The PDK used here is ASAP7 with modified .lib files: the timing, capacitance and power values were changed, while the .lef, .gds and wire RC files are unchanged. All results below are for the modified .lib, and differ from what the original PDK gives.

--- config.mk ---
export PLATFORM = asap7
export DESIGN_NAME = csr_access_arbiter_flat
export DESIGN_NICKNAME = d
export VERILOG_FILES = /design/src/rtl/csr_pkg.sv /design/src/rtl/csr_access_arbiter_if.sv /design/src/rtl/csr_spi_decoder.sv /design/src/rtl/csr_access_arbiter.sv /design/src/flat_wrapper.sv
export SDC_FILE = /design/constraint.sdc
export NUM_CORES = 1
export LEC_CHECK = 0
export BC_NLDM_LIB_FILES = /design/modified/asap7sc7p5t_AO_RVT_FF_nldm_211120.lib /design/modified/asap7sc7p5t_INVBUF_RVT_FF_nldm_220122.lib /design/modified/asap7sc7p5t_OA_RVT_FF_nldm_211120.lib /design/modified/asap7sc7p5t_SIMPLE_RVT_FF_nldm_211120.lib /design/modified/asap7sc7p5t_SEQ_RVT_FF_nldm_220123.lib
export BUFFER_PORTS_ARGS = -buffer_cell BUFx2_ASAP7_75t_R
export CAP_MARGIN = 15
export CELL_PAD_IN_SITES_DETAIL_PLACEMENT = 1
export CELL_PAD_IN_SITES_GLOBAL_PLACEMENT = 1
export CORE_MARGIN = 2.5
export CORE_UTILIZATION = 45
export CORNER = BC
export DETAILED_ROUTE_END_ITERATION = 10
export PLACE_DENSITY_LB_ADDON = 0.1
export RECOVER_POWER = 100
export REMOVE_ABC_BUFFERS = 1
export SYNTH_ARGS = -nofsm -noshare
export SYNTH_HDL_FRONTEND = slang
export SYNTH_SLANG_ARGS = --single-unit
--- constraint.sdc ---
# times in ps, capacitances in fF
create_clock -name clk -period 340 [get_ports clk]
set_input_delay 68 -clock clk [delete_from_list [all_inputs] [get_ports clk]]
set_output_delay 68 -clock clk [all_outputs]
set_load 2 [all_outputs]
--- src/rtl/csr_pkg.sv ---
// Shared types and default widths for the CSR access arbiter slice.
package csr_pkg;

  localparam int unsigned CSR_ADDR_WIDTH = 6;
  localparam int unsigned CSR_DATA_WIDTH = 8;
  localparam int unsigned CSR_DEPTH      = 32;

  // Command byte is {op, addr}
  typedef enum logic [1:0] {
    OP_NOP = 2'b00,
    OP_RD  = 2'b01,
    OP_WR  = 2'b10,
    OP_ILL = 2'b11
  } csr_op_e;

  typedef enum logic [1:0] {
    FE_CMD,
    FE_DATA,
    FE_PEND
  } fe_state_e;

  typedef enum logic [1:0] {
    ARB_IDLE,
    ARB_ACC,
    ARB_RD
  } arb_state_e;

endpackage

--- src/rtl/csr_access_arbiter_if.sv ---
// SPI byte stream, hardware requester and RAM port signals of the CSR access arbiter.
interface csr_access_arbiter_if
  import csr_pkg::*;
#(
  parameter int unsigned ADDR_WIDTH = CSR_ADDR_WIDTH,
  parameter int unsigned DATA_WIDTH = CSR_DATA_WIDTH
);

  logic                  spi_valid;
  logic [DATA_WIDTH-1:0] spi_data;
  logic                  spi_ready;
  logic [DATA_WIDTH-1:0] spi_rdata;
  logic                  spi_rvalid;

  logic                  hw_req;
  logic                  hw_we;
  logic [ADDR_WIDTH-1:0] hw_addr;
  logic [DATA_WIDTH-1:0] hw_wdata;
  logic                  hw_gnt;
  logic [DATA_WIDTH-1:0] hw_rdata;
  logic                  hw_rvalid;

  logic                  ram_en;
  logic                  ram_we;
  logic [ADDR_WIDTH-1:0] ram_addr;
  logic [DATA_WIDTH-1:0] ram_wdata;
  logic [DATA_WIDTH-1:0] ram_rdata;

  logic                  err;

  modport slave (
    input  spi_valid, spi_data, hw_req, hw_we, hw_addr, hw_wdata, ram_rdata,
    output spi_ready, spi_rdata, spi_rvalid, hw_gnt, hw_rdata, hw_rvalid,
           ram_en, ram_we, ram_addr, ram_wdata, err
  );

  modport master (
    output spi_valid, spi_data, hw_req, hw_we, hw_addr, hw_wdata, ram_rdata,
    input  spi_ready, spi_rdata, spi_rvalid, hw_gnt, hw_rdata, hw_rvalid,
           ram_en, ram_we, ram_addr, ram_wdata, err
  );

endinterface

--- src/rtl/csr_spi_decoder.sv ---
// SPI command/data byte decoder: turns the byte stream into one pending CSR access.
module csr_spi_decoder
  import csr_pkg::*;
#(
  parameter int unsigned ADDR_WIDTH = CSR_ADDR_WIDTH,
  parameter int unsigned DATA_WIDTH = CSR_DATA_WIDTH
) (
  input  logic                  clk,
  input  logic                  rst,
  input  logic                  spi_valid_i,
  input  logic [DATA_WIDTH-1:0] spi_data_i,
  input  logic                  done_i,
  output logic                  spi_ready_c_o,
  output logic                  pend_o,
  output logic                  pend_we_o,
  output logic [ADDR_WIDTH-1:0] pend_addr_o,
  output logic [DATA_WIDTH-1:0] pend_wdata_o,
  output logic                  ill_op_c_o
);

  fe_state_e             fe_q;
  logic                  we_q;
  logic [ADDR_WIDTH-1:0] addr_q;
  logic [DATA_WIDTH-1:0] wdata_q;
  logic                  accept_c;
  csr_op_e               op_c;

  assign op_c          = csr_op_e'(spi_data_i[DATA_WIDTH-1 -: 2]);
  // Ready is forced low while reset is asserted so no byte is consumed then
  assign spi_ready_c_o = !rst && (fe_q != FE_PEND);
  assign accept_c      = spi_valid_i && spi_ready_c_o;
  assign ill_op_c_o    = accept_c && (fe_q == FE_CMD) && (op_c == OP_ILL);

  assign pend_o       = (fe_q == FE_PEND);
  assign pend_we_o    = we_q;
  assign pend_addr_o  = addr_q;
  assign pend_wdata_o = wdata_q;

  always_ff @(posedge clk) begin
    if (rst) begin
      fe_q    <= FE_CMD;
      we_q    <= 1'b0;
      addr_q  <= '0;
      wdata_q <= '0;
    end else begin
      case (fe_q)
        FE_CMD: begin
          if (accept_c && op_c == OP_RD) begin
            we_q   <= 1'b0;
            addr_q <= spi_data_i[ADDR_WIDTH-1:0];
            fe_q   <= FE_PEND;
          end else if (accept_c && op_c == OP_WR) begin
            we_q   <= 1'b1;
            addr_q <= spi_data_i[ADDR_WIDTH-1:0];
            fe_q   <= FE_DATA;
          end
        end
        FE_DATA: begin
          if (accept_c) begin
            wdata_q <= spi_data_i;
            fe_q    <= FE_PEND;
          end
        end
        FE_PEND: begin
          if (done_i) fe_q <= FE_CMD;
        end
        default: fe_q <= FE_CMD;
      endcase
    end
  end

endmodule

--- src/rtl/csr_access_arbiter.sv ---
// Shares the single CSR RAM port between the SPI decoder and the hardware requester.
// CSR_ARB_ROUND_ROBIN_EN selects alternating priority; otherwise SPI wins ties.
module csr_access_arbiter
  import csr_pkg::*;
#(
  parameter int unsigned ADDR_WIDTH = CSR_ADDR_WIDTH,
  parameter int unsigned DATA_WIDTH = CSR_DATA_WIDTH,
  parameter int unsigned DEPTH      = CSR_DEPTH
) (
  input logic                  clk,
  input logic                  rst,
  csr_access_arbiter_if.slave  bus
);

  logic                  spi_pend, pend_we, ill_op_c, spi_ready_c, done_c;
  logic [ADDR_WIDTH-1:0] pend_addr;
  logic [DATA_WIDTH-1:0] pend_wdata;

  csr_spi_decoder #(
    .ADDR_WIDTH(ADDR_WIDTH),
    .DATA_WIDTH(DATA_WIDTH)
  ) u_spi_decoder (
    .clk          (clk),
    .rst          (rst),
    .spi_valid_i  (bus.spi_valid),
    .spi_data_i   (bus.spi_data),
    .done_i       (done_c),
    .spi_ready_c_o(spi_ready_c),
    .pend_o       (spi_pend),
    .pend_we_o    (pend_we),
    .pend_addr_o  (pend_addr),
    .pend_wdata_o (pend_wdata),
    .ill_op_c_o   (ill_op_c)
  );

  arb_state_e            arb_q;
  logic                  win_hw_q, acc_we_q, acc_bad_q;
  logic                  ram_en_q, ram_we_q, hw_gnt_q, err_q;
  logic                  spi_rvalid_q, hw_rvalid_q;
  logic [ADDR_WIDTH-1:0] ram_addr_q;
  logic [DATA_WIDTH-1:0] ram_wdata_q, spi_rdata_q, hw_rdata_q;
`ifdef CSR_ARB_ROUND_ROBIN_EN
  logic                  hw_prio_q;
`endif

  logic                  grant_any_c, grant_hw_c, sel_we_c, sel_bad_c;
  logic [ADDR_WIDTH-1:0] sel_addr_c;
  logic [DATA_WIDTH-1:0] sel_wdata_c, rd_data_c;

  // Winner selection and the access it would issue
  always_comb begin
    grant_any_c = spi_pend || bus.hw_req;
`ifdef CSR_ARB_ROUND_ROBIN_EN
    grant_hw_c  = bus.hw_req && (!spi_pend || hw_prio_q);
`else
    grant_hw_c  = bus.hw_req && !spi_pend;
`endif
    sel_we_c    = grant_hw_c ? bus.hw_we    : pend_we;
    sel_addr_c  = grant_hw_c ? bus.hw_addr  : pend_addr;
    sel_wdata_c = grant_hw_c ? bus.hw_wdata : pend_wdata;
    sel_bad_c   = 32'(sel_addr_c) >= 32'(DEPTH);
  end

  assign rd_data_c = acc_bad_q ? '0 : bus.ram_rdata;
  // SPI write completes in ACC, SPI read completes in RD
  assign done_c    = !win_hw_q && (((arb_q == ARB_ACC) && acc_we_q) || (arb_q == ARB_RD));

  always_ff @(posedge clk) begin
    if (rst) begin
      arb_q        <= ARB_IDLE;
      win_hw_q     <= 1'b0;
      acc_we_q     <= 1'b0;
      acc_bad_q    <= 1'b0;
      ram_en_q     <= 1'b0;
      ram_we_q     <= 1'b0;
      ram_addr_q   <= '0;
      ram_wdata_q  <= '0;
      hw_gnt_q     <= 1'b0;
      err_q        <= 1'b0;
      spi_rvalid_q <= 1'b0;
      hw_rvalid_q  <= 1'b0;
      spi_rdata_q  <= '0;
      hw_rdata_q   <= '0;
`ifdef CSR_ARB_ROUND_ROBIN_EN
      hw_prio_q    <= 1'b0;
`endif
    end else begin
      ram_en_q     <= 1'b0;
      ram_we_q     <= 1'b0;
      hw_gnt_q     <= 1'b0;
      spi_rvalid_q <= 1'b0;
      hw_rvalid_q  <= 1'b0;
      err_q        <= ill_op_c;
      case (arb_q)
        ARB_IDLE: begin
          if (grant_any_c) begin
            arb_q       <= ARB_ACC;
            win_hw_q    <= grant_hw_c;
            acc_we_q    <= sel_we_c;
            acc_bad_q   <= sel_bad_c;
            ram_en_q    <= !sel_bad_c;
            ram_we_q    <= sel_we_c && !sel_bad_c;
            ram_addr_q  <= sel_addr_c;
            ram_wdata_q <= sel_wdata_c;
            hw_gnt_q    <= grant_hw_c;
            if (sel_bad_c) err_q <= 1'b1;
`ifdef CSR_ARB_ROUND_ROBIN_EN
            hw_prio_q   <= !grant_hw_c;
`endif
          end
        end
        ARB_ACC: arb_q <= acc_we_q ? ARB_IDLE : ARB_RD;
        ARB_RD: begin
          arb_q <= ARB_IDLE;
          if (win_hw_q) begin
            hw_rdata_q  <= rd_data_c;
            hw_rvalid_q <= 1'b1;
          end else begin
            spi_rdata_q  <= rd_data_c;
            spi_rvalid_q <= 1'b1;
          end
        end
        default: arb_q <= ARB_IDLE;
      endcase
    end
  end

  assign bus.spi_ready  = spi_ready_c;
  assign bus.spi_rdata  = spi_rdata_q;
  assign bus.spi_rvalid = spi_rvalid_q;
  assign bus.hw_gnt     = hw_gnt_q;
  assign bus.hw_rdata   = hw_rdata_q;
  assign bus.hw_rvalid  = hw_rvalid_q;
  assign bus.ram_en     = ram_en_q;
  assign bus.ram_we     = ram_we_q;
  assign bus.ram_addr   = ram_addr_q;
  assign bus.ram_wdata  = ram_wdata_q;
  assign bus.err        = err_q;

endmodule

--- src/flat_wrapper.sv ---
// flat-port wrapper written by rule: the top's interface ports become plain ports
module csr_access_arbiter_flat import csr_pkg::*;
#(
  parameter int unsigned ADDR_WIDTH = CSR_ADDR_WIDTH,
  parameter int unsigned DATA_WIDTH = CSR_DATA_WIDTH,
  parameter int unsigned DEPTH      = CSR_DEPTH
)
  (clk, rst, bus_spi_valid, bus_spi_data, bus_hw_req, bus_hw_we, bus_hw_addr, bus_hw_wdata, bus_ram_rdata, bus_spi_ready, bus_spi_rdata, bus_spi_rvalid, bus_hw_gnt, bus_hw_rdata, bus_hw_rvalid, bus_ram_en, bus_ram_we, bus_ram_addr, bus_ram_wdata, bus_err);
  csr_access_arbiter_if #(.ADDR_WIDTH(ADDR_WIDTH), .DATA_WIDTH(DATA_WIDTH)) bus_i ();
  input logic clk;
  input logic rst;
  input wire logic [$bits(bus_i.spi_valid)-1:0] bus_spi_valid;
  input wire logic [$bits(bus_i.spi_data)-1:0] bus_spi_data;
  input wire logic [$bits(bus_i.hw_req)-1:0] bus_hw_req;
  input wire logic [$bits(bus_i.hw_we)-1:0] bus_hw_we;
  input wire logic [$bits(bus_i.hw_addr)-1:0] bus_hw_addr;
  input wire logic [$bits(bus_i.hw_wdata)-1:0] bus_hw_wdata;
  input wire logic [$bits(bus_i.ram_rdata)-1:0] bus_ram_rdata;
  output wire logic [$bits(bus_i.spi_ready)-1:0] bus_spi_ready;
  output wire logic [$bits(bus_i.spi_rdata)-1:0] bus_spi_rdata;
  output wire logic [$bits(bus_i.spi_rvalid)-1:0] bus_spi_rvalid;
  output wire logic [$bits(bus_i.hw_gnt)-1:0] bus_hw_gnt;
  output wire logic [$bits(bus_i.hw_rdata)-1:0] bus_hw_rdata;
  output wire logic [$bits(bus_i.hw_rvalid)-1:0] bus_hw_rvalid;
  output wire logic [$bits(bus_i.ram_en)-1:0] bus_ram_en;
  output wire logic [$bits(bus_i.ram_we)-1:0] bus_ram_we;
  output wire logic [$bits(bus_i.ram_addr)-1:0] bus_ram_addr;
  output wire logic [$bits(bus_i.ram_wdata)-1:0] bus_ram_wdata;
  output wire logic [$bits(bus_i.err)-1:0] bus_err;
  assign bus_i.spi_valid = bus_spi_valid;
  assign bus_i.spi_data = bus_spi_data;
  assign bus_i.hw_req = bus_hw_req;
  assign bus_i.hw_we = bus_hw_we;
  assign bus_i.hw_addr = bus_hw_addr;
  assign bus_i.hw_wdata = bus_hw_wdata;
  assign bus_i.ram_rdata = bus_ram_rdata;
  assign bus_spi_ready = bus_i.spi_ready;
  assign bus_spi_rdata = bus_i.spi_rdata;
  assign bus_spi_rvalid = bus_i.spi_rvalid;
  assign bus_hw_gnt = bus_i.hw_gnt;
  assign bus_hw_rdata = bus_i.hw_rdata;
  assign bus_hw_rvalid = bus_i.hw_rvalid;
  assign bus_ram_en = bus_i.ram_en;
  assign bus_ram_we = bus_i.ram_we;
  assign bus_ram_addr = bus_i.ram_addr;
  assign bus_ram_wdata = bus_i.ram_wdata;
  assign bus_err = bus_i.err;
  csr_access_arbiter #(.ADDR_WIDTH(ADDR_WIDTH), .DATA_WIDTH(DATA_WIDTH), .DEPTH(DEPTH)) u_core (.clk(clk), .rst(rst), .bus(bus_i));
endmodule
--- asap7_excerpts/config.mk ---
# Some lines of asap7/config.mk
# A value set with ?= is a default, which the design's own settings replace.
export DONT_USE_CELLS          = *x1p*_ASAP7* *xp*_ASAP7*
export DONT_USE_CELLS          += SDF* ICG*
export IO_PLACER_H             ?= M4
export IO_PLACER_V             ?= M5
export PLACE_DENSITY ?= 0.60
export MIN_ROUTING_LAYER       ?= M2
export MIN_CLK_ROUTING_LAYER   ?= M4
export MAX_ROUTING_LAYER       ?= M7
--- asap7_excerpts/tech.lef ---
# Some lines of asap7/lef/asap7_tech_1x_201209.lef
LAYER M1
  TYPE ROUTING ;
  DIRECTION VERTICAL ;
  PITCH 0.036 ;
  WIDTH 0.018 ;
END M1
LAYER M2
  TYPE ROUTING ;
  DIRECTION HORIZONTAL ;
  WIDTH 0.018 ;
  PITCH 0.045 0.036 ;
END M2
LAYER M3
  TYPE ROUTING ;
  DIRECTION VERTICAL ;
  PITCH 0.036 ;
  WIDTH 0.018 ;
END M3
LAYER M4
  TYPE ROUTING ;
  DIRECTION HORIZONTAL ;
  PITCH 0.048 ;
  WIDTH 0.024 ;
END M4
LAYER M5
  TYPE ROUTING ;
  DIRECTION VERTICAL ;
  PITCH 0.048 ;
  WIDTH 0.024 ;
END M5
LAYER M6
  TYPE ROUTING ;
  DIRECTION HORIZONTAL ;
  PITCH 0.064 ;
  WIDTH 0.032 ;
END M6
LAYER M7
  TYPE ROUTING ;
  DIRECTION VERTICAL ;
  PITCH 0.064 ;
  WIDTH 0.032 ;
  TYPE ROUTING ;
  DIRECTION VERTICAL ;
END M7
# Some lines of asap7/lef/asap7sc7p5t_28_R_1x_220121a.lef
SITE asap7sc7p5t
  CLASS CORE ;
  SIZE 0.054 BY 0.270 ;
END asap7sc7p5t
--- asap7_excerpts/setRC.tcl ---
# Some lines of asap7/setRC.tcl
# Resistance in kohm and capacitance in fF, per um of wire. Final timing uses extracted values instead.
set_layer_rc -layer M2 -resistance 4.62311E-02 -capacitance 1.84542E-01
set_layer_rc -layer M3 -resistance 3.63251E-02 -capacitance 1.53955E-01
set_layer_rc -layer M4 -resistance 2.03083E-02 -capacitance 1.89434E-01
set_layer_rc -layer M5 -resistance 1.93005E-02 -capacitance 1.71593E-01
set_layer_rc -layer M6 -resistance 1.18619E-02 -capacitance 1.76146E-01
set_layer_rc -layer M7 -resistance 1.25311E-02 -capacitance 1.47030E-01
set_wire_rc -signal -resistance 3.23151E-02 -capacitance 1.73323E-01
set_wire_rc -clock -resistance 5.13971E-02 -capacitance 1.44549E-01
--- asap7_excerpts/modified/cells.lib ---
/* modified .lib: these are not the original PDK's values */
/* Excerpt of the modified library that the flow read. Cells: for some kinds of gate, the type with
   the most instances after synthesis of the first run. Some cells of the worst setup path after
   layout of the first run are included. Some of that path's arcs have their delay table, with only
   the index points near the path's slews and loads. Of an arc's conditions, only those that set its
   delay on the path are kept. Further tables are examples, with their first few index points only.
   All files have the units and conditions of the first. Other cells, attributes and tables are
   omitted. */
/* /design/modified/asap7sc7p5t_AO_RVT_FF_nldm_211120.lib (modified) */
library (asap7sc7p5t_AO_RVT_FF_nldm_211120) {
  delay_model : table_lookup;
  capacitive_load_unit (1,ff);
  leakage_power_unit : "1pW";
  time_unit : "1ps";
  voltage_unit : "1V";
  nom_voltage : 0.77;
  lu_table_template (delay_template_7x7_x1) {
    variable_1 : input_net_transition;
    variable_2 : total_output_net_capacitance;
  }
  cell (AO21x1_ASAP7_75t_R) {
    area : 0.08748;
    leakage_power () {
      value : 77.0942;
    }
    pin (Y) {
      direction : output;
      function : "(A1 * A2) + (B)";
    }
    pin (A1) {
      direction : input;
      capacitance : 0.719209;
    }
    pin (A2) {
      direction : input;
      capacitance : 0.735641;
    }
    pin (B) {
      direction : input;
      capacitance : 0.735977;
    }
  }
  cell (AOI211x1_ASAP7_75t_R) {
    area : 0.17496;
    pin (Y) {
      direction : output;
      function : "(!A1 * !B * !C) + (!A2 * !B * !C)";
      timing () {
        related_pin : "B";
        timing_sense : negative_unate;
        timing_type : combinational;
        when : "(!A1 * A2 * !C)";
        cell_rise (delay_template_7x7_x1) {
          index_1 ("5, 10, 20, 40");
          index_2 ("0.72, 1.44");
          values ( \
            "11.4928, 14.9316", \
            "12.8968, 16.3556", \
            "15.2006, 19.088", \
            "18.4928, 23.1102" \
          );
        }
      }
    }
    pin (A1) {
      direction : input;
      capacitance : 1.06229;
    }
    pin (A2) {
      direction : input;
      capacitance : 1.15652;
    }
    pin (B) {
      direction : input;
      capacitance : 1.13108;
    }
    pin (C) {
      direction : input;
      capacitance : 1.22923;
    }
  }
}
/* /design/modified/asap7sc7p5t_INVBUF_RVT_FF_nldm_220122.lib (modified) */
library (asap7sc7p5t_INVBUF_RVT_FF_nldm_211120) {
  lu_table_template (delay_template_7x7_x1) {
    variable_1 : input_net_transition;
    variable_2 : total_output_net_capacitance;
  }
  cell (BUFx2_ASAP7_75t_R) {
    area : 0.0729;
    leakage_power () {
      value : 93.9369;
    }
    pin (Y) {
      direction : output;
      function : "A";
      timing () {
        related_pin : "A";
        timing_sense : positive_unate;
        timing_type : combinational;
        cell_rise (delay_template_7x7_x1) {
          index_1 ("5, 10");
          index_2 ("1.44, 2.88");
          values ( \
            "11.0364, 13.0254", \
            "12.3625, 14.3464" \
          );
        }
      }
    }
    pin (A) {
      direction : input;
      capacitance : 0.484715;
    }
  }
  cell (INVx1_ASAP7_75t_R) {
    area : 0.04374;
    leakage_power () {
      value : 38.8133;
    }
    pin (Y) {
      direction : output;
      function : "!A";
    }
    pin (A) {
      direction : input;
      capacitance : 0.724739;
    }
  }
  cell (INVx2_ASAP7_75t_R) {
    area : 0.05832;
    pin (Y) {
      direction : output;
      function : "!A";
      timing () {
        related_pin : "A";
        timing_sense : negative_unate;
        timing_type : combinational;
        cell_fall (delay_template_7x7_x1) {
          index_1 ("80, 160");
          index_2 ("1.44, 2.88, 5.76");
          values ( \
            "11.3331, 16.5872, 24.5331", \
            "13.6144, 20.5737, 31.2081" \
          );
        }
      }
    }
    pin (A) {
      direction : input;
      capacitance : 1.39968;
    }
  }
}
/* /design/modified/asap7sc7p5t_OA_RVT_FF_nldm_211120.lib (modified) */
library (asap7sc7p5t_OA_RVT_FF_nldm_211120) {
  lu_table_template (delay_template_7x7_x1) {
    variable_1 : input_net_transition;
    variable_2 : total_output_net_capacitance;
  }
  power_lut_template (power_template_7x7_x1) {
    variable_1 : input_transition_time;
    variable_2 : total_output_net_capacitance;
  }
  cell (OA211x2_ASAP7_75t_R) {
    area : 0.11664;
    leakage_power () {
      value : 120.857;
    }
    pin (Y) {
      direction : output;
      function : "(A1 * B * C) + (A2 * B * C)";
      timing () {
        related_pin : "C";
        timing_sense : positive_unate;
        timing_type : combinational;
        when : "(A1 * A2 * B)";
        cell_fall (delay_template_7x7_x1) {
          index_1 ("40, 80");
          index_2 ("1.44, 2.88");
          values ( \
            "57.0072, 61.2771", \
            "74.6133, 79.1564" \
          );
        }
      }
      internal_power () {
        related_pin : "C";
        when : "(!A1 * A2 * B)";
        rise_power (power_template_7x7_x1) {
          index_1 ("5, 10, 20");
          index_2 ("1.44, 2.88");
          values ( \
            "0.183822, 0.188627", \
            "0.182117, 0.18676", \
            "0.180001, 0.183924" \
          );
        }
      }
    }
    pin (A1) {
      direction : input;
      capacitance : 0.438344;
    }
    pin (A2) {
      direction : input;
      capacitance : 0.462039;
    }
    pin (B) {
      direction : input;
      capacitance : 0.353984;
    }
    pin (C) {
      direction : input;
      capacitance : 0.362281;
    }
  }
  cell (OA21x2_ASAP7_75t_R) {
    area : 0.10206;
    pin (Y) {
      direction : output;
      function : "(A1 * B) + (A2 * B)";
      timing () {
        related_pin : "A2";
        timing_sense : positive_unate;
        timing_type : combinational;
        cell_fall (delay_template_7x7_x1) {
          index_1 ("10, 20, 40");
          index_2 ("5.76, 11.52");
          values ( \
            "36.269, 46.8457", \
            "40.6524, 51.192", \
            "47.7946, 58.5016" \
          );
        }
      }
    }
    pin (A1) {
      direction : input;
      capacitance : 0.500869;
    }
    pin (A2) {
      direction : input;
      capacitance : 0.525277;
    }
    pin (B) {
      direction : input;
      capacitance : 0.51542;
    }
  }
}
/* /design/modified/asap7sc7p5t_SIMPLE_RVT_FF_nldm_211120.lib (modified) */
library (asap7sc7p5t_SIMPLE_RVT_FF_nldm_250407) {
  lu_table_template (delay_template_7x7) {
    variable_1 : input_net_transition;
    variable_2 : total_output_net_capacitance;
  }
  power_lut_template (power_template_7x7) {
    variable_1 : input_transition_time;
    variable_2 : total_output_net_capacitance;
  }
  cell (AND2x2_ASAP7_75t_R) {
    area : 0.08748;
    pin (Y) {
      direction : output;
      function : "(A * B)";
      timing () {
        related_pin : "A";
        timing_sense : positive_unate;
        timing_type : combinational;
        cell_fall (delay_template_7x7) {
          index_1 ("10, 20");
          index_2 ("1.44, 2.88, 5.76");
          values ( \
            "24.4049, 27.7442, 33.4271", \
            "29.3272, 32.6682, 38.3572" \
          );
        }
      }
    }
    pin (A) {
      direction : input;
      capacitance : 0.599459;
    }
    pin (B) {
      direction : input;
      capacitance : 0.611632;
    }
  }
  cell (AND3x1_ASAP7_75t_R) {
    area : 0.08748;
    cell_leakage_power : 66.4168;
    leakage_power () {
      value : 66.4168;
    }
    pin (Y) {
      direction : output;
      function : "(A * B * C)";
    }
    pin (A) {
      direction : input;
      capacitance : 0.692521;
    }
    pin (B) {
      direction : input;
      capacitance : 0.649194;
    }
    pin (C) {
      direction : input;
      capacitance : 0.684142;
    }
  }
  cell (NAND2x1_ASAP7_75t_R) {
    area : 0.08748;
    cell_leakage_power : 83.9762;
    leakage_power () {
      value : 83.9762;
    }
    pin (Y) {
      direction : output;
      function : "(!A) + (!B)";
      timing () {
        related_pin : "A";
        timing_sense : negative_unate;
        timing_type : combinational;
        cell_rise (delay_template_7x7) {
          index_1 ("5, 10");
          index_2 ("0.72, 1.44, 2.88");
          values ( \
            "8.91818, 11.2208, 15.6967", \
            "10.8031, 13.1194, 17.6258" \
          );
        }
      }
      internal_power () {
        related_pin : "B";
        rise_power (power_template_7x7) {
          index_1 ("5, 10, 20");
          index_2 ("0.72, 1.44, 2.88");
          values ( \
            "0.238273, 0.260509, 0.280855", \
            "0.217319, 0.236611, 0.259051", \
            "0.209911, 0.221452, 0.236936" \
          );
        }
      }
    }
    pin (A) {
      direction : input;
      capacitance : 0.938713;
    }
    pin (B) {
      direction : input;
      capacitance : 0.940078;
    }
  }
  cell (NOR2x1_ASAP7_75t_R) {
    area : 0.08748;
    cell_leakage_power : 35.7809;
    leakage_power () {
      value : 35.7809;
    }
    pin (Y) {
      direction : output;
      function : "(!A * !B)";
      timing () {
        related_pin : "A";
        timing_sense : negative_unate;
        timing_type : combinational;
        cell_rise (delay_template_7x7) {
          index_1 ("5, 10, 20");
          index_2 ("0.72, 1.44, 2.88");
          values ( \
            "7.75681, 9.91643, 14.1404", \
            "9.1501, 11.3786, 15.6237", \
            "10.9451, 13.6021, 18.3191" \
          );
        }
      }
    }
    pin (A) {
      direction : input;
      capacitance : 0.893341;
    }
    pin (B) {
      direction : input;
      capacitance : 0.905436;
    }
  }
  cell (OR3x1_ASAP7_75t_R) {
    area : 0.08748;
    cell_leakage_power : 63.3418;
    leakage_power () {
      value : 63.3418;
    }
    pin (Y) {
      direction : output;
      function : "(A) + (B) + (C)";
      timing () {
        related_pin : "A";
        timing_sense : positive_unate;
        timing_type : combinational;
        cell_rise (delay_template_7x7) {
          index_1 ("5, 10, 20");
          index_2 ("0.72, 1.44, 2.88");
          values ( \
            "13.2808, 16.0479, 21.2345", \
            "15.1516, 17.9223, 23.1189", \
            "17.7071, 20.5176, 25.7854" \
          );
        }
      }
    }
    pin (A) {
      direction : input;
      capacitance : 0.692917;
    }
    pin (B) {
      direction : input;
      capacitance : 0.649978;
    }
    pin (C) {
      direction : input;
      capacitance : 0.685044;
    }
  }
  cell (XOR2x2_ASAP7_75t_R) {
    area : 0.16038;
    cell_leakage_power : 162.452;
    leakage_power () {
      value : 162.452;
    }
    pin (Y) {
      direction : output;
      function : "(A * !B) + (!A * B)";
      timing () {
        related_pin : "A";
        timing_sense : non_unate;
        timing_type : combinational;
        cell_rise (delay_template_7x7) {
          index_1 ("5, 10, 20");
          index_2 ("1.44, 2.88");
          values ( \
            "21.1238, 23.4879", \
            "22.4656, 24.8335", \
            "24.7992, 27.1691" \
          );
        }
      }
    }
    pin (A) {
      direction : input;
      capacitance : 0.886285;
    }
    pin (B) {
      direction : input;
      capacitance : 0.962749;
    }
  }
}
/* /design/modified/asap7sc7p5t_SEQ_RVT_FF_nldm_220123.lib (modified) */
library (asap7sc7p5t_SEQ_RVT_FF_nldm_220123) {
  lu_table_template (delay_template_7x7) {
    variable_1 : input_net_transition;
    variable_2 : total_output_net_capacitance;
  }
  power_lut_template (passive_power_template_7x1) {
    variable_1 : input_transition_time;
  }
  cell (DFFHQNx1_ASAP7_75t_R) {
    area : 0.2916;
    leakage_power () {
      value : 233.582;
    }
    pin (QN) {
      direction : output;
      function : "IQN";
      timing () {
        related_pin : "CLK";
        timing_sense : non_unate;
        timing_type : rising_edge;
        cell_rise (delay_template_7x7) {
          index_1 ("5, 10, 20, 40");
          index_2 ("5.76, 11.52, 23.04");
          values ( \
            "61.9794, 81.1294, 117.617", \
            "63.8512, 83.0168, 119.491", \
            "66.9466, 86.095, 122.58", \
            "71.3972, 90.5454, 127.036" \
          );
        }
      }
    }
    pin (CLK) {
      direction : input;
      capacitance : 0.475029;
      internal_power () {
        when : "(!D * !QN)";
        fall_power (passive_power_template_7x1) {
          index_1 ("5, 10, 20");
          values ( \
            "0.613148, 0.608199, 0.603794" \
          );
        }
      }
    }
    pin (D) {
      direction : input;
      capacitance : 0.565429;
    }
    ff (IQN,IQNN) {
      clocked_on : "CLK";
      next_state : "!D";
    }
  }
}
(results with the modified .lib)
## Word-level counts from Yosys, hierarchy flattened

Index checks and enable logic that the tools add are counted.

| operators by class | value |
|---|---|
| add/subtract/negate cells | 0 |
| multiply operators | 0 |
| divide/modulo/power cells | 0 |
| $lt $le $gt $ge | 1 |
| equal/unequal tests | 12 |
| shift-type cells | 0 |
| muxes and demuxes | 21 |
| bitwise gates (word level) | 4 |
| reductions and logical operators | 27 |

Operators with widths:

| kind | number |
|---|---|
| 2-to-1 mux 6 bit | 3 |
| 2-to-1 mux 8 bit | 2 |
| 2-to-1 mux 2 bit | 6 |
| logical AND 1 bit | 10 |
| AND reduction 2 bit | 5 |
| == test 2 bit (second input constant) | 4 |
| 2-to-1 mux 1 bit | 8 |
| == test 2 x 1 -> 1 bit (second input constant) | 3 |
| >= comparator 6 bit (second input constant) | 1 |
| != test 2 bit (second input constant) | 3 |
| case mux 2 bit (3 select lines) | 1 |
| logical NOT 1 bit | 4 |
| logical NOT 2 bit | 2 |
| inverter 1 bit | 4 |
| case mux 2 bit (2 select lines) | 1 |
| != test 3 x 1 -> 1 bit (second input constant) | 1 |
| AND reduction 3 bit | 1 |
| OR reduction 3 bit | 1 |
| logical OR 1 bit | 2 |
| != test 2 x 1 -> 1 bit (second input constant) | 1 |
| nonzero test 2 bit | 1 |
| OR reduction 2 bit | 1 |

| storage, ports and cells | value |
|---|---|
| bits in registers | 58 |
| bits in latches | 0 |
| bits in writable memories | 0 |
| memory bits (read-only) | 0 |
| input bits | 35 |
| output and inout bits | 37 |
| logic and storage cells | 83 |
| memories | 0 |

## Longest topological paths before layout

Gate-level depths: netlist of the first run.

| logic depth | value |
|---|---|
| depth after elaboration | 8 |
| gate-level depth with buffers | 8 |

## Hierarchy

A second synthesis of the first run with hierarchy kept.

| unflattened totals | value |
|---|---|
| cell total of the unflattened synthesis | 312 |
| area, all modules | 37.864 um^2 |

Modules (own cells, without submodules):

| module | instances | cells an instance | area each (um^2) |
|---|---|---|---|
| csr_access_arbiter | 1 | 210 | 25.530 |
| csr_spi_decoder | 1 | 102 | 12.335 |

## Least setup slack after synthesis of the first run

No wires, ideal clock.

| timing path | value |
|---|---|
| kind | input to register |
| start | input port rst |
| end | register u_core.u_spi_decoder.addr_q[1] (netlist: u_core.u_spi_decoder.pend_addr_o[1]) |
| data arrival time | 222.0 ps |
| required time | 322.3 ps |
| slack | 100.3 ps |
| cell stages on the path | 7 |
| cell sequence | BUFx2 > OR5x1 > AND2x4 > BUFx6f > NAND2x1 > OA211x2 > BUFx3 |

| on the way | value |
|---|---|
| cells in the longest elaborated chain, start to end | 6 |
| elaborated cells between the ends (all ways) | 8 |
| those cells by class | mux: 1; reduce/logical: 7 |

RTL lines:

| item | line | source |
|---|---|---|
| from (decl) | flat_wrapper.sv:11 | `input logic rst;` |
| logical NOT 1 bit | csr_spi_decoder.sv:30 | `assign spi_ready_c_o = !rst && (fe_q != FE_PEND);` |
| logical AND 1 bit | csr_spi_decoder.sv:30 |  |
| logical AND 1 bit | csr_spi_decoder.sv:31 | `assign accept_c = spi_valid_i && spi_ready_c_o;` |
| logical AND 1 bit, on equally long branches | csr_spi_decoder.sv:48, csr_spi_decoder.sv:52 |  |
| nonzero test 2 bit (no line) | - |  |
| AND reduction 2 bit (no line) | - |  |
| to (signal assigned) | csr_spi_decoder.sv:50 | `addr_q <= spi_data_i[ADDR_WIDTH-1:0];` |
| to (signal assigned) | csr_spi_decoder.sv:54 | `addr_q <= spi_data_i[ADDR_WIDTH-1:0];` |
| to (decl) | csr_spi_decoder.sv:23 | `logic [ADDR_WIDTH-1:0] addr_q;` |

Several ways; a longest one is shown, not always the timed one.
A chain may end at the register's enable or synchronous reset.

## Worst setup path in the final report of the first run

| timing path | value |
|---|---|
| start | register u_core.u_spi_decoder.fe_q[1] |
| end | register u_core.ram_wdata_q[4] (netlist: u_core.bus.ram_wdata[4]) |

| on the way | value |
|---|---|
| cells in the longest elaborated chain, start to end | 4 |
| elaborated cells between the ends (all ways) | 6 |
| those cells by class | eq/ne: 1; mux: 1; reduce/logical: 4 |

RTL lines:

| item | line | source |
|---|---|---|
| from (decl) | csr_spi_decoder.sv:21 | `fe_state_e fe_q;` |
| from (signal assigned) | csr_spi_decoder.sv:41 | `fe_q <= FE_CMD;` |
| from (signal assigned) | csr_spi_decoder.sv:51 | `fe_q <= FE_PEND;` |
| from (signal assigned) | csr_spi_decoder.sv:55 | `fe_q <= FE_DATA;` |
| == test 2 bit (*) | csr_spi_decoder.sv:34 | `assign pend_o = (fe_q == FE_PEND);` |
| logical NOT 1 bit | csr_access_arbiter.sv:56 | `grant_hw_c = bus.hw_req && !spi_pend;` |
| logical AND 1 bit | csr_access_arbiter.sv:56 |  |
| 2-to-1 mux 8 bit | csr_access_arbiter.sv:60 | `sel_wdata_c = grant_hw_c ? bus.hw_wdata : pend_wdata;` |
| to (signal assigned) | csr_access_arbiter.sv:104 | `ram_wdata_q <= sel_wdata_c;` |
| to (decl) | csr_access_arbiter.sv:41 | `logic [DATA_WIDTH-1:0] ram_wdata_q, spi_rdata_q, hw_rdata_q;` |

Every way passes the cells marked *; elsewhere a longest branch is shown, timed or not.

## The excerpt's cells in the synthesized netlist of the first run

Instances and area:

| cell type | number | total area (um^2) |
|---|---|---|
| DFFHQNx1 | 57 | 16.621 |
| NAND2x1 | 46 | 4.024 |
| INVx1 | 46 | 2.012 |
| OA211x2 | 31 | 3.616 |
| BUFx2 | 31 | 2.260 |
| AO21x1 | 19 | 1.662 |
| AND3x1 | 18 | 1.575 |
| AOI211x1 | 14 | 2.449 |
| AND2x2 | 7 | 0.612 |
| OA21x2 | 4 | 0.408 |
| NOR2x1 | 4 | 0.350 |
| OR3x1 | 3 | 0.262 |
| XOR2x2 | 1 | 0.160 |
| INVx2 | 1 | 0.058 |
| other types (13) | 26 | 3.178 |
| total | 308 | 39.249 |

## Slew, load and delay along the final worst setup path of the first run

With extracted wires. A load is pins plus wire; the timer also models wire resistance, so a delay can differ from the table's value at that load.

| launch | value |
|---|---|
| kind | register to register |
| clock arrival at the launching flip-flop | 35.8 ps |

Arc by arc:

| cell type | pins | transitions | input wire delay (ps) | input slew (ps) | output load (fF) | cell delay (ps) | output arrival (ps) |
|---|---|---|---|---|---|---|---|
| DFFHQNx1 | CLK -> QN | rise -> rise | 0.0 | 18.2 | 10.06 | 80.0 | 115.8 |
| INVx2 | A -> Y | rise -> fall | 1.1 | 83.4 | 1.84 | 12.9 | 129.7 |
| AND2x2 | A -> Y | fall -> fall | 0.1 | 19.0 | 4.50 | 35.1 | 164.9 |
| OA21x2 | A2 -> Y | fall -> fall | 0.4 | 24.2 | 9.55 | 47.1 | 212.5 |
| OA211x2 | C -> Y | fall -> fall | 3.4 | 45.9 | 1.37 | 59.4 | 275.3 |
| AOI211x1 | B -> Y | fall -> rise | 0.2 | 18.1 | 0.85 | 15.4 | 290.9 |

| end of the path | value |
|---|---|
| data arrival time | 291.0 ps |
| required time | 361.8 ps |
| slack | 70.9 ps |

(results with the modified .lib)
==> reports/results.txt, run 1 <==
Outcome: completed
Fraction of the mapped netlist area in adder cells: 0
# clock sinks: 57
Share of cells above drive strength 1: 0.385
Unique cell type count in the Yosys netlist: 27
Storage cell area: 16.6 um2
Final Cycle Share: 0.792
H-Tree Depth: 3
Final std cells w/o fill: 424
Fmax: 3720 MHz
Footprint of the multi-input gates: 17.2 um2
Maximum vdd drop: 4.32 mV
Cells after Synth: 308
Gate power share: 0.230
Most frequent cells in the layout: BUFx2 (83), DFFHQNx1 (57), INVx1 (46), NAND2x1 (46), OA211x2 (31)
Compound-Gate Fraction of Synth Area: 0.236
Critical path depth: 5
Number of fill cells: 612
Post-detail-place hpwl: 645 um
Vias in the first global route: 2,709
Via count: 2,646
Setup WS post-layout: 70.9 ps
Clock network power share: 0.361
Minimum clock period: 269 ps
CP delay by family, top: compound AO/OA/AOI/OAI gates
Sequential Power Share: 0.409
CTS resizes: 0
WL final: 860 um
Clk buf depth: 2
GRT Util Overall: 0.0527
RSZ-0062 raised after global routing: no
Drt drc: 0
Critical path class: reg2reg
Crit path buf inv count: 1
GRT overflow: 0
Total net switching power: 203 uW
Vias/cell: 6.24
CP max FO: 16
Worst slack at placement: 81.6 ps
WP data required: 362 ps
Area added between synthesis and finish: 15.1%
Nets: 388
Switching Share: 0.309
Actual slew at the worst max-slew pin: 145 ps
Die Ht: 14.3 um
Pin count of the biggest net entering global routing: 38
Final core occ: 0.546
Core Region: 82.8 um2
Crit-path cells: INVx2, AND2x2, OA21x2, OA211x2, AOI211x1
Internal Power: 454 uW
Die area: 206 um2
Critical path endpoint category: register
Reg2Reg Depth: 5
Initial DRC Count: 72
Clock root buffer: BUFx2
Final setup fails: 0
Initial Utilization: 0.474
Ant diodes: 0
Port Buf Inserts: 71
Slowest stage cell, crit path: DFFHQNx1
First-pass GRT wire length: 1400 um
Post-Syn Area per Cell: 0.127 um2
Clock slew at reported path FFs: 18 ps
Final Max Tran Viols: 0
Fin. Hold Viols: 0
Worst Skew: 3.03 ps
# hold bufs at CTS: 0
Drt pass-1 iters: 2
Routed len/inst: 2.03 um
I/O pin cnt: 72
Placed cell count: 408
Final GP Congestion: 0.513
WL M4: 73 um
Num CTS Buffers: 9
Hold Path Depth: 2
Top_reg_cell synth: DFFHQNx1
Insertion delay to the later sink of the worst-skew pair: 37 ps
Crit start category: register
Width of the chip: 14.3 um
CTS tree: done
Async S/R FF share, synth: 0
Largest family of logic cells by synthesized area: compound AO/OA/AOI/OAI gates
Final ANT Viol Nets: 0
Power Dens Cells: 14,500 mW/mm2
Sequential share of the synthesized area: 0.423
HP Class: in2reg
Max-Slew Margin vs Limit: 0.548
Peak per-stage delay on the critical path: 80 ps
Setup TNS: 0 ps
Synth warn: 1
Yosys reg bits: 57
WL M3: 394 um
Critical Path AT: 291 ps
LEAKAGE: 0.0321 uW
XOR/XNOR Fraction of Synth Area: 0.00409
Setup Fix Bufs, Post-CTS: 0
M2 wire length: 325 um
Area share of and/or/nand/nor cells after synthesis: 0.201
Post-Syn Area: 39.2 um2
Max Cap Viol: 0
Commonest non-fill, non-tap cell in the layout: BUFx2
Row Count: 33
## per-stage QoR
stage / area [um2] / hold WS, ps / power (uW)
3_3_place_gp: 43.4 / 50.2 / 429
6_report: 45.2 / 43.4 / 656
3_5_place_dp: 43.4 / 50.1 / 431
5_1_grt: 45.2 / 39.5 / 681
2_1_floorplan: 36.0 / 48.5 / 384
4_1_cts: 45.3 / 41.7 / 663
## metal layers
metal | track usage | share of wire | vias to the layer above
M1 | - | - | 1091
M2 | 0.108 | 0.38 | 1364
M3 | 0.0967 | 0.46 | 131
M4 | 0.0236 | 0.085 | 60
M5 | 0.0307 | 0.078 | 0
M6 | 0 | 0 | 0
M7 | 0 | 0 | -
## logic make-up (layout without fill, tap and decap cells)
| kind of cell | after synthesis | after routing |
|---|---|---|
| and+or+nand+nor | 87 | 87 |
| xor gates and xnor gates | 1 | 1 |
| buffers and inverters | 87 | 137 |
| AOI/OAI and AO/OA | 76 | 76 |
| DFF | 57 | 57 |
## layout make-up
type / instances / share of cell area
inverter: 47 / 0.0458
multi-input combinational: 164 / 0.381
clock inverter: 4 / 0.00710
sequential: 57 / 0.368
clock buffer: 12 / 0.0355
timing repair buffer: 74 / 0.120
tap: 66 / 0.0426
## state kept, by name, indices dropped and copies added (netlist names)
| register | cells |
|---|---|
| u_core.win_hw_q | 1 |
| u_core.bus.ram_we | 1 |
| u_core.arb_q | 2 |
| u_core.bus.ram_wdata | 8 |
| u_core.u_spi_decoder.pend_wdata_o | 8 |
| u_core.bus.ram_addr | 6 |
| u_core.u_spi_decoder.pend_we_o | 1 |
| u_core.bus.ram_en | 1 |
| u_core.bus.hw_gnt | 1 |
| u_core.acc_we_q | 1 |
| u_core.bus.spi_rvalid | 1 |
| u_core.u_spi_decoder.fe_q | 2 |
| u_core.bus.hw_rvalid | 1 |
| u_core.bus.hw_rdata | 8 |
| u_core.u_spi_decoder.pend_addr_o | 6 |
| u_core.bus.spi_rdata | 8 |
| u_core.bus.err | 1 |
## cells in the mapped netlist (2+ instances only)
cell type   n  area [um2]
OAI21x1     3       0.350
BUFx2      31        2.26
AO21x1     19        1.66
NOR2x1      4       0.350
AOI211x1   14        2.45
NAND2x1    46        4.02
AND2x2      7       0.612
OR5x1       2       0.233
DFFHQNx1   57        16.6
BUFx3       6       0.525
AND3x1     18        1.57
AND2x4      2       0.292
BUFx6f      3       0.437
INVx1      46        2.01
AOI21x1     2       0.233
OA211x2    31        3.62
AOI221x1    2       0.408
OA21x2      4       0.408
OR3x1       3       0.262
## path summary, 6_finish.rpt
path | slack, ps | startpoint | to
setup / recovery | 71 | u_core.u_spi_decoder.fe_q[1] | u_core.bus.ram_wdata[4]
hold / removal | 43 | rst | u_core.u_spi_decoder.fe_q[1]
setup reg to reg | 71 | u_core.u_spi_decoder.fe_q[1] | u_core.bus.ram_wdata[4]
hold reg to reg | 50 | u_core.bus.ram_wdata[5] | u_core.bus.ram_wdata[5]
## power groups by stage
| stage | Sequential, uW | Combinational [uW] | Clock (uW) |
|---|---|---|---|
| 3_5_place_dp | 278 | 154 | 0 |
| 3_3_place_gp | 277 | 151 | 0 |
| 5_1_grt | 271 | 162 | 249 |
| 6_report | 269 | 151 | 237 |
| 4_1_cts | 269 | 155 | 239 |
| 2_1_floorplan | 275 | 109 | 0 |
Power figures use the tool's default switching activity.
==> inputs of run 2 (changes only) <==
--- a/config.mk
+++ b/config.mk
@@ -11,7 +11,7 @@
 export CELL_PAD_IN_SITES_DETAIL_PLACEMENT = 1
 export CELL_PAD_IN_SITES_GLOBAL_PLACEMENT = 1
 export CORE_MARGIN = 2.5
-export CORE_UTILIZATION = 45
+export CORE_UTILIZATION = 42
 export CORNER = BC
 export DETAILED_ROUTE_END_ITERATION = 10
 export PLACE_DENSITY_LB_ADDON = 0.1
==> constraint.sdc (replaced) <==
# times in ps, capacitances in fF
create_clock -name clk -period 280 [get_ports clk]
set_input_delay 56 -clock clk [delete_from_list [all_inputs] [get_ports clk]]
set_output_delay 56 -clock clk [all_outputs]
set_load 2 [all_outputs]
(results with the modified .lib)
==> run 2 against run 1 <==
Effect of this change: clock-buffer cell count is 1 higher; via count fell by 0.76%; non-clock buffer count increased by 7; hold slack worse by 11 ps; largest cell class unchanged; largest power group unchanged.
==> reports/results.txt, run 2 (synthesis results as in run 1) <==
Final ANT Viol Nets: 0
Post-detail-place hpwl: 631 um
Drt drc: 0
Initial Utilization: 0.432
# hold bufs at CTS: 0
Critical Path AT: 279 ps
Insertion delay to the later sink of the worst-skew pair: 35 ps
WL final: 830 um
RR Startpoint: u_core.u_spi_decoder.fe_q[1]
Via count: 2,626
Placed cell count: 419
Worst Hold End: u_core.u_spi_decoder.fe_q[1]
Die Ht: 14.7 um
CTS tree: done
Worst Hold Launch: rst
Port Buf Inserts: 71
Outcome: completed
Maximum vdd drop: 2.59 mV
Final GP Congestion: 0.513
Num CTS Buffers: 9
WL M3: 350 um
Actual slew at the worst max-slew pin: 92.2 ps
Clock slew at reported path FFs: 17 ps
Clk buf depth: 2
Die area: 215 um2
Most frequent cells in the layout: BUFx2 (90), DFFHQNx1 (57), NAND2x1 (47)
Vias in the first global route: 2,563
Vias/cell: 6.06
Max-Slew Margin vs Limit: 0.712
Core Region: 90.8 um2
I/O pin cnt: 72
Fmax: 3910 MHz
M2 wire length: 330 um
# clock sinks: 57
H-Tree Depth: 3
Number of fill cells: 656
Drt pass-1 iters: 3
CP most frequent cell: NAND2x1
Share of cells above drive strength 1: 0.391
Power Dens Cells: 15,000 mW/mm2
Setup Fix Bufs, Post-CTS: 0
Crit-path cells: BUFx2, NAND2x1, OR5x1, AND2x2, NAND2x1, OA211x2
WL M4: 96 um
Hold Path Depth: 2
Crit start category: register
RSZ-0062 raised after global routing: no
Worst R2R End: u_core.u_spi_decoder.pend_addr_o[3]
HP Class: in2reg
Width of the chip: 14.7 um
GRT overflow: 0
Worst reg-to-reg setup slack: 24 ps
Commonest non-fill, non-tap cell in the layout: BUFx2
Final Max Tran Viols: 0
Final Cycle Share: 0.913
Row Count: 35
Critical path endpoint category: register
Slowest stage cell, crit path: DFFHQNx1
Final setup fails: 0
Minimum clock period: 256 ps
Fin. Hold Viols: 0
Crit path buf inv count: 1
Total power: 675 uW
Final std cells w/o fill: 433
CP delay by family, top: simple AND/OR/NAND/NOR gates
Peak per-stage delay on the critical path: 57 ps
Critical path class: reg2reg
GRT Util Overall: 0.0481
CP max FO: 12
Nets: 395
First-pass GRT wire length: 1310 um
LEAKAGE: 0.0317 uW
Worst Skew: 2.77 ps
Reg2Reg Depth: 6
Ant diodes: 0
Area added between synthesis and finish: 14.5%
CTS resizes: 0
Routed len/inst: 1.92 um
WP data required: 303 ps
Pin count of the biggest net entering global routing: 38
Initial DRC Count: 45
Clock root buffer: BUFx2
Max Cap Viol: 0
## run 2: through the flow
| stage | hold slack [ps] | setup TNS [ps] | utilization | setup slack [ps] | cell area [um2] |
|---|---|---|---|---|---|
| 2_1_floorplan | 48.5 | -2.25 | - | -2.25 | 36.0 |
| 3_3_place_gp | 50.2 | 0 | 0.486 | 38.4 | 44.1 |
| 3_5_place_dp | 50.3 | 0 | 0.486 | 36.0 | 44.1 |
| 4_1_cts | 31.8 | 0 | 0.497 | 30.2 | 45.1 |
| 5_1_grt | 31.7 | 0 | 0.495 | 14.4 | 44.9 |
| 6_report | 32.2 | 0 | 0.495 | 24.5 | 44.9 |
## run 2: layout make-up
class,instances,area (um2),area share
clock buffers,13,0.948,0.0211
flip-flops and latches,57,16.6,0.370
repair buffers,81,5.96,0.133
multi-input cells,164,17.2,0.383
inverters,47,2.07,0.0461
clock inverters,1,0.0583,0.00130
well taps,70,2.04,0.0454
## run 2: worst max-delay path by stage
stage / depth (start not counted) / slack, ps / startpoint / end
floorplan: 5 / -2 / u_core.u_spi_decoder.fe_q[1] / u_core.bus.ram_addr[5]
global placement: 6 / 38 / u_core.u_spi_decoder.fe_q[1] / u_core.bus.ram_addr[0]
detailed placement: 6 / 36 / u_core.u_spi_decoder.fe_q[1] / u_core.bus.ram_wdata[3]
CTS: 6 / 30 / u_core.u_spi_decoder.fe_q[1] / u_core.bus.ram_wdata[0]
global route: 6 / 14 / u_core.u_spi_decoder.fe_q[1] / u_core.u_spi_decoder.pend_addr_o[2]
finish: 6 / 24 / u_core.u_spi_decoder.fe_q[1] / u_core.u_spi_decoder.pend_addr_o[3]
## run 2: routing by layer
layer,share of wire,track usage,vias up
M1,-,-,1103
M2,0.40,0.0991,1375
M3,0.42,0.0836,109
M4,0.12,0.0310,39
M5,0.063,0.0248,0
M6,0,0,0
M7,0,0,-
## run 2: power breakdown
part / internal [uW] / switching (uW) / total [uW]
Clock: 68.9 / 96.3 / 165
Combinational: 86.6 / 101 / 188
Sequential: 299 / 23.7 / 322
Total: 454 / 221 / 675
## run 2: worst reg2reg max path, stage by stage (launching register included)
cell and delay (ps):
DFFHQNx1 57, BUFx2 23, NAND2x1 16, OR5x1 55, AND2x2 46, NAND2x1 17, OA211x2 30
==> inputs of run 3 (changes only) <==
--- a/config.mk
+++ b/config.mk
@@ -5,6 +5,7 @@
 export SDC_FILE = /design/constraint.sdc
 export NUM_CORES = 1
 export LEC_CHECK = 0
+export ABC_AREA = 1
 export BC_NLDM_LIB_FILES = /design/modified/asap7sc7p5t_AO_RVT_FF_nldm_211120.lib /design/modified/asap7sc7p5t_INVBUF_RVT_FF_nldm_220122.lib /design/modified/asap7sc7p5t_OA_RVT_FF_nldm_211120.lib /design/modified/asap7sc7p5t_SIMPLE_RVT_FF_nldm_211120.lib /design/modified/asap7sc7p5t_SEQ_RVT_FF_nldm_220123.lib
 export BUFFER_PORTS_ARGS = -buffer_cell BUFx2_ASAP7_75t_R
 export CAP_MARGIN = 15
@@ -13,6 +14,7 @@
 export CORE_MARGIN = 2.5
 export CORE_UTILIZATION = 42
 export CORNER = BC
+export CTS_BUF_LIST = BUFx16f_ASAP7_75t_R
 export DETAILED_ROUTE_END_ITERATION = 10
 export PLACE_DENSITY_LB_ADDON = 0.1
 export RECOVER_POWER = 100
(results with the modified .lib)
==> run 3 against run 2 <==
Effect of this change: clock-buffer cell count is 3 lower; combinational power is 37% lower; total power is 36% higher; routed wire length is 7.3% higher; synthesized cell count is 2.9% higher; sequential share of layout area is 3.5 points lower; maximum frequency is 4.4% higher.
==> reports/results.txt, run 3 <==
HP Class: in2reg
Number of fill cells: 662
Crit start category: register
Worst slack at placement: 27.0 ps
CP max FO: 11
Fin. Hold Viols: 0
Setup crit start: u_core.arb_q[0]
Power Dens Cells: 18,600 mW/mm2
Drt drc: 0
Row Count: 35
Setup WS post-layout: 35.2 ps
Setup TNS: 0 ps
Area added between synthesis and finish: 23.0%
Final GP Congestion: 0.522
Unique cell type count in the Yosys netlist: 24
Crit path buf inv count: 2
Storage cell area: 16.6 um2
Worst Hold Launch: bus_ram_rdata[0]
Core Region: 91.9 um2
Compound-Gate Fraction of Synth Area: 0.255
Outcome: completed
Die Ht: 14.8 um
Footprint of the multi-input gates: 19.1 um2
CTS resizes: 0
Async S/R FF share, synth: 0
Actual slew at the worst max-slew pin: 187 ps
Commonest cells in the synthesized netlist: DFFHQNx1 (57), INVx1 (56), AOI21x1 (37)
Sequential share of the synthesized area: 0.412
Setup Fix Bufs, Post-CTS: 0
Final std cells w/o fill: 459
# clock sinks: 57
Total power: 921 uW
Cell area after layout: 49.6 um2
Top-area cell type share of the netlist area: 0.412
Cells after Synth: 317
RR Startpoint: u_core.arb_q[0]
CTS tree: done
H-Tree Depth: 3
Pin count of the biggest net entering global routing: 48
RSZ-0062 raised after global routing: no
Commonest non-fill, non-tap cell in the layout: BUFx2
GRT Util Overall: 0.0507
Synth top area cells: DFFHQNx1 (41%), AOI21x1 (11%), OA21x2 (6.8%), NOR3x1 (6.4%), AO21x1 (6.3%)
Max-Slew Margin vs Limit: 0.417
Fraction of the mapped netlist area in adder cells: 0
M2 wire length: 352 um
Post-Syn Area: 40.3 um2
Routed len/inst: 1.94 um
Worst Skew: 1.77 ps
LEAKAGE: 0.0354 uW
Largest family of logic cells by synthesized area: compound AO/OA/AOI/OAI gates
Most frequent cells in the layout: BUFx2 (76), INVx1 (59), DFFHQNx1 (57)
Critical path class: reg2reg
Fmax: 4080 MHz
Via count: 2,711
WL M3: 383 um
Clock root buffer: BUFx16f
Num CTS Buffers: 9
Initial Utilization: 0.439
Critical path endpoint category: register
Placed cell count: 443
CP delay by family, top: buffers and inverters
Final setup fails: 0
Clk buf depth: 2
Area share of and/or/nand/nor cells after synthesis: 0.227
Drt pass-1 iters: 2
I/O pin cnt: 72
Clock slew at reported path FFs: 6 ps
Slowest stage cell, crit path: OA211x2
GRT overflow: 0
Final Max Tran Viols: 0
Synth warn: 1
Crit-path cells: INVx1, NOR2x1, NAND2x1, INVx1, OA211x2
Peak per-stage delay on the critical path: 56 ps
Vias in the first global route: 2,770
Max Cap Viol: 0
Port Buf Inserts: 71
WL M4: 85 um
# hold bufs at CTS: 0
WL final: 891 um
Top_reg_cell synth: DFFHQNx1
Area leader, netlist: DFFHQNx1
Post-DP Area: 46.4 um2
Maximum vdd drop: 5.76 mV
WP data required: 302 ps
Nets: 419
Critical Path AT: 266 ps
Final ANT Viol Nets: 0
Post-detail-place hpwl: 692 um
First-pass GRT wire length: 1390 um
Post-Syn Area per Cell: 0.127 um2
Minimum clock period: 245 ps
Insertion delay to the later sink of the worst-skew pair: 29 ps
Width of the chip: 14.8 um
Ant diodes: 0
Yosys reg bits: 57
Share of cells above drive strength 1: 0.339
Cell with the most instances after synthesis: DFFHQNx1
Final Cycle Share: 0.874
Die area: 219 um2
Vias/cell: 5.91
XOR/XNOR Fraction of Synth Area: 0
Initial DRC Count: 43
CP most frequent cell: INVx1
==> run 3: changes by cell type in the layout (fill, tap and decap cells not counted), sizes merged, moves of 16 or more <==
| cell | before | now |
|---|---|---|
| OA211 | 31 | 4 |
| AND3 | 18 | 1 |
| INV | 48 | 65 |
| NOR2 | 4 | 22 |
| AOI21 | 2 | 37 |
| NOR3 | 0 | 16 |
| OA21 | 4 | 27 |
| NAND2 | 47 | 30 |
==> run 3: routing by layer <==
metal | global-route usage | vias to the layer above | share of wire
M1 | - | 1139 | -
M3 | 0.0921 | 115 | 0.43
M7 | 0 | - | 0
M4 | 0.0276 | 51 | 0.095
M6 | 0 | 0 | 0
M2 | 0.102 | 1406 | 0.40
M5 | 0.0274 | 0 | 0.077
==> run 3: layout make-up <==
class	count	area share
sequential	57	0.335
clock inverter	6	0.00735
timing repair buffer	77	0.113
tap	70	0.0412
inverter	59	0.0523
clock buffer	10	0.0647
multi-input combinational	180	0.386
==> run 3: final timing paths <==
check	slack, ps	to	cells past startpoint
setup / recovery	35	u_core.bus.spi_rdata[3]	5
hold / removal	46	u_core.bus.spi_rdata[0]	3
setup reg to reg	35	u_core.bus.spi_rdata[3]	5
hold reg to reg	55	u_core.u_spi_decoder.pend_addr_o[3]	3
==> run 3: power by group <==
part / total, uW / switching (uW) / internal [uW]
registers: 292 / 11.3 / 281
clock network: 510 / 142 / 368
logic: 119 / 69.3 / 49.3
total: 921 / 222 / 698
==> run 3: kinds of logic (layout without fill, tap and decap cells) <==
logic type,after synthesis,after routing
simple gates,81,81
flops,57,57
buf+inv,80,152
compound gates,99,99
==> run 3: metrics by stage <==
step	hold WS (ps)	util
4_1_cts	45.1	0.544
3_3_place_gp	54.2	0.505
5_1_grt	45.5	0.540
2_1_floorplan	49.8	-
3_5_place_dp	54.5	0.505
6_report	45.8	0.540
==> run 3: tightest hold or removal path: stages <==
cell and delay (ps):
BUFx2 9, NAND2x1 12, AOI21x1 9
